`config.mk`:
```
export PLATFORM = asap7
export DESIGN_NAME = accumulator_seq
export DESIGN_NICKNAME = d
export VERILOG_FILES = /design/src/rtl/accumulator_seq.sv
export SDC_FILE = /design/constraint.sdc
export NUM_CORES = 1
export LEC_CHECK = 0
export BUFFER_PORTS_ARGS = -buffer_cell BUFx2_ASAP7_75t_R
export CORE_MARGIN = 3
export CORE_UTILIZATION = 54
export CORNER = WC
export DETAILED_ROUTE_END_ITERATION = 8
export PLACE_DENSITY = 0.8
export SLEW_MARGIN = 20
export SYNTH_ARGS = -nofsm -noshare
export SYNTH_HDL_FRONTEND = slang
export SYNTH_SLANG_ARGS = --single-unit
```
`constraint.sdc`:
```
# times in ps, capacitances in fF
create_clock -name iClk -period 655 [get_ports iClk]
set_input_delay 131 -clock iClk [delete_from_list [all_inputs] [get_ports iClk]]
set_output_delay 131 -clock iClk [all_outputs]
set_load 0.5 [all_outputs]
```
`src/rtl/accumulator_seq.sv`:
```
// Sequential accumulator for a multiplier's product stream.
// Sums iLen products per job and hands the result off with valid/ready.
module accumulator_seq #(
  parameter int BITWIDTH = 32,
  parameter int ACCWIDTH = 2*BITWIDTH+8,
  parameter int LENWIDTH = 8
) (
  input  logic                  iClk,
  input  logic                  iRstN,
  input  logic                  iClr,
  input  logic                  iStart,
  input  logic [LENWIDTH-1:0]   iLen,
  input  logic                  iValid,
  input  logic [2*BITWIDTH-1:0] iData,
  output logic                  oReady,
  output logic                  oValid,
  output logic [ACCWIDTH-1:0]   oData,
  input  logic                  iReady,
  output logic                  oBusy,
  output logic                  oOvf
);

  typedef enum logic [1:0] {
    IDLE,
    ACC,
    DONE
  } state_t;

  state_t                state;
  logic [LENWIDTH-1:0]   count;
  logic [ACCWIDTH-1:0]   acc;
  logic                  ovf;
  logic [ACCWIDTH:0]     sum;

  // One extra bit captures the carry that feeds the sticky overflow flag.
  assign sum = {1'b0, acc}
             + {{(ACCWIDTH+1-2*BITWIDTH){1'b0}}, iData};

  always_ff @(posedge iClk or negedge iRstN) begin
    if (!iRstN) begin
      state <= IDLE;
      count <= '0;
      acc   <= '0;
      ovf   <= 1'b0;
    end else if (iClr) begin
      state <= IDLE;
      count <= '0;
      acc   <= '0;
      ovf   <= 1'b0;
    end else begin
      case (state)
        IDLE: begin
          if (iStart) begin
            acc <= '0;
            ovf <= 1'b0;
            if (iLen == '0) begin
              state <= DONE;
            end else begin
              count <= iLen;
              state <= ACC;
            end
          end
        end
        ACC: begin
          if (iValid) begin
            acc   <= sum[ACCWIDTH-1:0];
            ovf   <= ovf | sum[ACCWIDTH];
            count <= count - 1'b1;
            if (count == LENWIDTH'(1)) begin
              state <= DONE;
            end
          end
        end
        DONE: begin
          if (iReady) begin
            state <= IDLE;
          end
        end
        default: state <= IDLE;
      endcase
    end
  end

  assign oReady = (state == ACC);
  assign oValid = (state == DONE);
  assign oBusy  = (state != IDLE);
  assign oData  = acc;
  assign oOvf   = ovf;

endmodule

```
==> impl_metrics.json, run 1 <==
{
  "reg2reg_slack_ps": -31,
  "hold_violations": 0,
  "finalSetupViolations": 15,
  "synth_top_area_cell": "DFFASRHQNx1",
  "p_sw_frac": 0.4443,
  "syn_area_per_cell_um2": 0.1207,
  "dieArea_um2": 492.8,
  "tightest_slew_ps": 247.7,
  "layout.nets": 1654,
  "critical_path_class": "flip-flop to flip-flop",
  "cts_sinks": 83,
  "clk_latency_ps": 101,
  "clockBufferDepth": 2,
  "critPathArrivalTime_ps": 761,
  "status": "complete, but fails checks",
  "design.portCount": 154,
  "synthAdderAreaFrac": 0.03148,
  "io_buffers": 153,
  "dr_total_vias": 12610,
  "place_hpwl_mm": 3.181,
  "hold_buffers": 0,
  "overflow": 0,
  "synthFlopType": "DFFASRHQNx1",
  "fin_cells": 1699,
  "grt_setup_unrepaired": "yes",
  "p_sw_mw": 0.2638,
  "max_freq_mhz": 1457,
  "cts_buffers": 9,
  "ctsHtreeMaxLevel": 3,
  "ys_warn_count": 1,
  "leakage_nw": 2247,
  "syn_inst": 1174,
  "grt_pass1_vias": 11700,
  "routed_wl_mm": 3.876,
  "yosysTopAreaCellShare": 0.2220,
  "synthXorXnorAreaFrac": 0.1286,
  "finalPower_mw": 0.5938,
  "violations": "negative setup slack",
  "ys_types": 47,
  "drv_cap": 0,
  "cts-root-buf": "BUFx4",
  "fillerInstances": 1446,
  "post-place-ws_ps": -66.09,
  "yosysSeqAreaShare": 0.2220,
  "synth_compound_area_frac": 0.3241,
  "synth_comb_area_leader": "compound AO/OA/AOI/OAI gates",
  "wire_per_inst_um": 2.281,
  "r2r_cells": 12,
  "seqPwrFrac": 0.215,
  "die_h_um": 22.20,
  "skew_ps": 8.943,
  "avgViaCountPerCell": 7.424,
  "final_max_slew_viol_count": 0,
  "period_needed_ps": 686.3,
  "ir_worst_vdd_mv": 1.772,
  "worst-path-max-fanout": 3,
  "antenna_cells": 0,
  "fin_ws_ps": -31.27,
  "drive_gt1_frac": 0.4902,
  "gp_congestion": 0.6019,
  "grt_pass1_wl_mm": 5.907,
  "synth_simple_gate_area_frac": 0.2330,
  "p_clk_frac": 0.130,
  "grt_max_degree": 45,
  "min_path_type": "primary input to asynchronous set/reset pin",
  "ant_nets": 0,
  "clk_pin_slew_worst_paths_ps": 50,
  "firstDrtPassIters": 4,
  "pwr-share-comb": 0.655,
  "synth_area_leaders": "DFFASRHQNx1 (22%), XNOR2x2 (10%), AO21x1 (9.9%), AND2x2 (7.7%), AND3x1 (6.6%)",
  "syn_area_um2": 141.7,
  "cts_tree": "built",
  "grt_use_total": 0.09241,
  "syn2layout_area_growth_pct": 22.84,
  "startpoint_type": "flip-flop",
  "coreArea_um2": 257.2,
  "endpoint_kind": "flip-flop",
  "synthArstFlopShare": 1.000,
  "num_rows": 59,
  "post-place-cells": 1672,
  "ys_ff_latch": 83,
  "cp_data_required_time_ps": 729,
  "power_density_mw_per_mm2": 3411,
  "fin_crit_sh": 1.048,
  "whs_ps": 49.91,
  "start_util": 0.5510,
  "max-slew-margin-rel": 0.2258,
  "first_iter_violations": 229,
  "p_int_mw": 0.3278,
  "drc_errors": 0,
  "die_x_um": 22.20
}
registers in the layout, indices dropped and copies added, names as in the netlist:
register / count
oData: 72
count: 8
oOvf: 1
state: 2
metrics by stage:
| step | TNS [ps] | area (µm²) | util |
|---|---|---|---|
| floorplan | -45.40 | 145.5 | - |
| global placement | -1308 | 170.8 | 0.6642 |
| detailed placement | -1582 | 170.8 | 0.6642 |
| CTS | -228.2 | 173.3 | 0.6738 |
| global route | -558.3 | 174.1 | 0.6768 |
| finish | -199.1 | 174.1 | 0.6768 |
synthesized netlist by cell type (2+ instances only):
cell type,count
AO21x1,161
AND2x2,125
INVx1,110
AND3x1,107
XNOR2x2,90
DFFASRHQNx1,83
OAI21x1,72
NAND2x1,61
OA21x2,48
MAJx2,34
BUFx2,32
AOI21x1,29
OR2x2,27
OA211x2,25
OR3x1,20
XOR2x2,16
AO32x1,14
AND4x1,13
AO22x1,13
INVx2,13
AO221x1,12
OA31x2,11
AOI211x1,7
XNOR2x1,7
NOR2x1,6
OR4x1,6
AO31x2,5
AOI221x1,3
BUFx4,3
AND5x1,2
AO211x2,2
BUFx3,2
critical path, stage by stage, from the launching register on:
cell and delay, ps:
DFFASRHQNx1 122, XNOR2x1 48, AND2x4 34, OA211x2 54, AO21x1 38, AO222x2 67
AOI211x1 44, OA21x2 51, OA31x2 48, OA31x2 44, XNOR2x2 56, OAI21x1 19
AO21x2 37
metal layers:
layer	GRT usage	wire length, µm
M7	0	0
M6	0	0
M5	0.02748	168
M4	0.03686	571
M3	0.1914	1881
M2	0.1923	1254
cell type report:
cell class | instances | area, µm² | share of cell area
inverter | 124 | 5.686 | 0.03266
timing repair buffer | 347 | 26.03 | 0.1495
tie | 83 | 3.630 | 0.02085
clock inverter | 7 | 1.152 | 0.006616
sequential | 83 | 31.46 | 0.1807
clock buffer | 9 | 0.9185 | 0.005276
tap | 118 | 3.441 | 0.01977
multi-input combinational | 928 | 101.8 | 0.5846
cells by family after synthesis:
family / Yosys count
AO/OA/AOI/OAI: 410
buffers and inverters: 162
AND/OR/NAND/NOR: 371
XOR/XNOR: 113
flip-flops: 83
adder cells (fa/ha/maj): 34
other: 1
final timing paths:
check / start / to
worst max-delay path: oData[6] / oData[48]
min in group iClk: iClr / state[1]
worst max register to register: oData[6] / oData[48]
worst min register to register: oData[71] / oData[71]
worst min-delay path: iRstN / oData[62]
max in group asynchronous: iRstN / oData[10]
placed cells by master, fill, tap and decap left out, types with 7 or more instances in the layout:
master,synthesis,layout
BUFx2,32,312
AO21x1,161,159
AND2x2,125,124
INVx1,110,107
AND3x1,107,107
XNOR2x2,90,90
DFFASRHQNx1,83,83
TIEHIx1,1,83
OAI21x1,72,72
NAND2x1,61,61
OA21x2,48,48
MAJx2,34,34
BUFx3,2,30
AOI21x1,29,29
OR2x2,27,27
OA211x2,25,25
OR3x1,20,20
XOR2x2,16,16
INVx2,13,16
AO32x1,14,14
AND4x1,13,13
AO221x1,12,12
OA31x2,11,11
AO22x1,13,10
BUFx4,3,10
AOI211x1,7,7
XNOR2x1,7,7
timing repair:
item,4_1_cts,5_1_grt
pin swaps,13,50
gates cloned,0,0
setup buffers,4,7
setup endpoints to repair,24,34
resized for setup,2,15
power by group through the flow:
stage / logic (mW) / clock network, mW / registers (mW)
global route: 0.407 / 0.0817 / 0.130
finish: 0.389 / 0.0771 / 0.128
global placement: 0.378 / 0 / 0.130
floorplan: 0.292 / 0 / 0.127
CTS: 0.385 / 0.0781 / 0.128
detailed placement: 0.383 / 0 / 0.130
(Power assumes the default switching activity.)
==> inputs of run 2 (changes only) <==
SETUP_SLACK_MARGIN = 30.0   (was unset)
==> run 2 against run 1 <==
  * The run still ends with negative setup slack unresolved
  * Cell area grew 0.54%
  * Total power grew 0.62%
  * Wire length shrank 1.0%
  * Register-to-register slack lost 8 ps
  * Core utilization grew 0.36 points
==> impl_metrics.json, run 2 (same netlist as run 1, synthesis figures left out) <==
{
  "io_buffers": 153,
  "drv_cap": 0,
  "finalPower_mw": 0.5975,
  "post-place-cells": 1667,
  "fin_crit_sh": 1.060,
  "ir_worst_vdd_mv": 1.611,
  "period_needed_ps": 694.2,
  "overflow": 0,
  "fin_util": 0.6805,
  "place_hpwl_mm": 3.126,
  "ctsHtreeMaxLevel": 3,
  "first_iter_violations": 363,
  "coreArea_um2": 257.2,
  "finalSetupViolations": 23,
  "drive_gt1_frac": 0.4918,
  "cts_buffers": 9,
  "tightest_slew_ps": 192.9,
  "max-slew-margin-rel": 0.3971,
  "cp_data_required_time_ps": 726,
  "endpoint_kind": "flip-flop",
  "start_util": 0.5510,
  "design.portCount": 154,
  "max_freq_mhz": 1440,
  "violations": "negative setup slack",
  "min_path_type": "primary input to asynchronous set/reset pin",
  "grt_pass1_wl_mm": 5.846,
  "dr_total_vias": 12600,
  "grt_max_degree": 50,
  "grt_setup_unrepaired": "yes",
  "largest_reg_flops": 72,
  "final.setup.tns_ps": -304.1,
  "fin_ws_ps": -39.21,
  "syn2layout_area_growth_pct": 23.50,
  "r2r_cells": 12,
  "avgViaCountPerCell": 7.386,
  "skew_ps": 8.982,
  "die_h_um": 22.20,
  "ant_nets": 0,
  "clk_latency_ps": 101,
  "hold_buffers": 0,
  "gp_congestion": 0.6090,
  "layout_common_cells": "BUFx2 (308), AO21x1 (158), AND2x2 (121), INVx1 (109), AND3x1 (107)",
  "post-place-ws_ps": -66.04,
  "grt_use_total": 0.09114,
  "antenna_cells": 0,
  "fin_cells": 1706,
  "cts_tree": "built",
  "num_rows": 59,
  "layout.nets": 1661,
  "final_common_cell": "BUFx2",
  "power_density_mw_per_mm2": 3414,
  "status": "complete, but fails checks",
  "leakage_nw": 2286,
  "worst-path-max-fanout": 5,
  "wire_per_inst_um": 2.249,
  "critical_path_class": "flip-flop to flip-flop",
  "clk_pin_slew_worst_paths_ps": 48,
  "critPathArrivalTime_ps": 765,
  "final_max_slew_viol_count": 0,
  "startpoint_type": "flip-flop",
  "hold_violations": 0,
  "grt_pass1_vias": 11640,
  "routed_wl_mm": 3.836,
  "cts_sinks": 83,
  "drc_errors": 0,
  "cts-root-buf": "BUFx4",
  "dieArea_um2": 492.8,
  "firstDrtPassIters": 4,
  "clockBufferDepth": 2,
  "die_x_um": 22.20
}
-- run 2: cell count changes in the layout (fill, tap and decap cells not counted), sizes merged --
cell,before,now
BUF,356,364
CKINVDC,2,1
-- run 2: repair_timing --
action | in CTS | in global routing
gates resized for setup | 23 | 3
setup buffers | 13 | 10
pin swaps | 47 | 41
endpoints found under the setup margin | 43 | 48
-- run 2: stage by stage --
step / cell area [µm²] / hold WS (ps)
2_1_floorplan: 145.7 / 84.50
3_5_place_dp: 170.8 / 88.41
5_1_grt: 175.0 / 42.69
3_3_place_gp: 170.8 / 87.12
6_report: 175.0 / 47.03
4_1_cts: 174.2 / 46.78
-- run 2: layout make-up --
type,instances,area (µm²)
Multi-Input combinational cell,928,102.0
Fill cell,1395,82.19
Sequential cell,83,31.46
Timing Repair Buffer,354,26.99
Inverter,124,5.657
Tie cell,83,3.630
Tap cell,118,3.441
Clock buffer,10,1.094
Clock inverter,6,0.7873
-- run 2: worst paths after layout --
check / startpoint / to / slack, ps
max: oData[6] / oData[65] / -39
max reg2reg: oData[6] / oData[65] / -39
min: iRstN / oData[62] / 47
min reg2reg: oData[71] / oData[71] / 87
min in group iClk: iClr / state[1] / 55
max in group asynchronous: iRstN / oData[29] / 431
-- run 2: power by group --
part / internal (mW) / total, mW / switching, mW / leakage [nW]
Sequential: 0.105 / 0.126 / 0.0208 / 157
Combinational: 0.200 / 0.394 / 0.191 / 2100
Clock: 0.0279 / 0.0771 / 0.0492 / 27.8
Total: 0.334 / 0.597 / 0.261 / 2290
-- run 2: worst max-delay path: stages (launching register included) --
cell         delay [ps]
DFFASRHQNx1         122
XNOR2x1              48
AND2x4               34
OA211x2              54
AO21x1               38
AO222x2              68
AOI211x1             46
OA221x2              51
OAI21x1              28
AO21x1               43
AO221x2              68
NAND2x1              26
AO221x1              37
-- run 2: layer usage --
metal,global-route usage,wire [µm],up-vias,part of all wire
M1,-,-,4840,-
M2,0.1882,1265,6838,0.33
M3,0.1890,1863,814,0.49
M4,0.03979,565,107,0.15
M5,0.02488,142,2,0.037
M6,0,0,0,0
M7,0,0,-,0
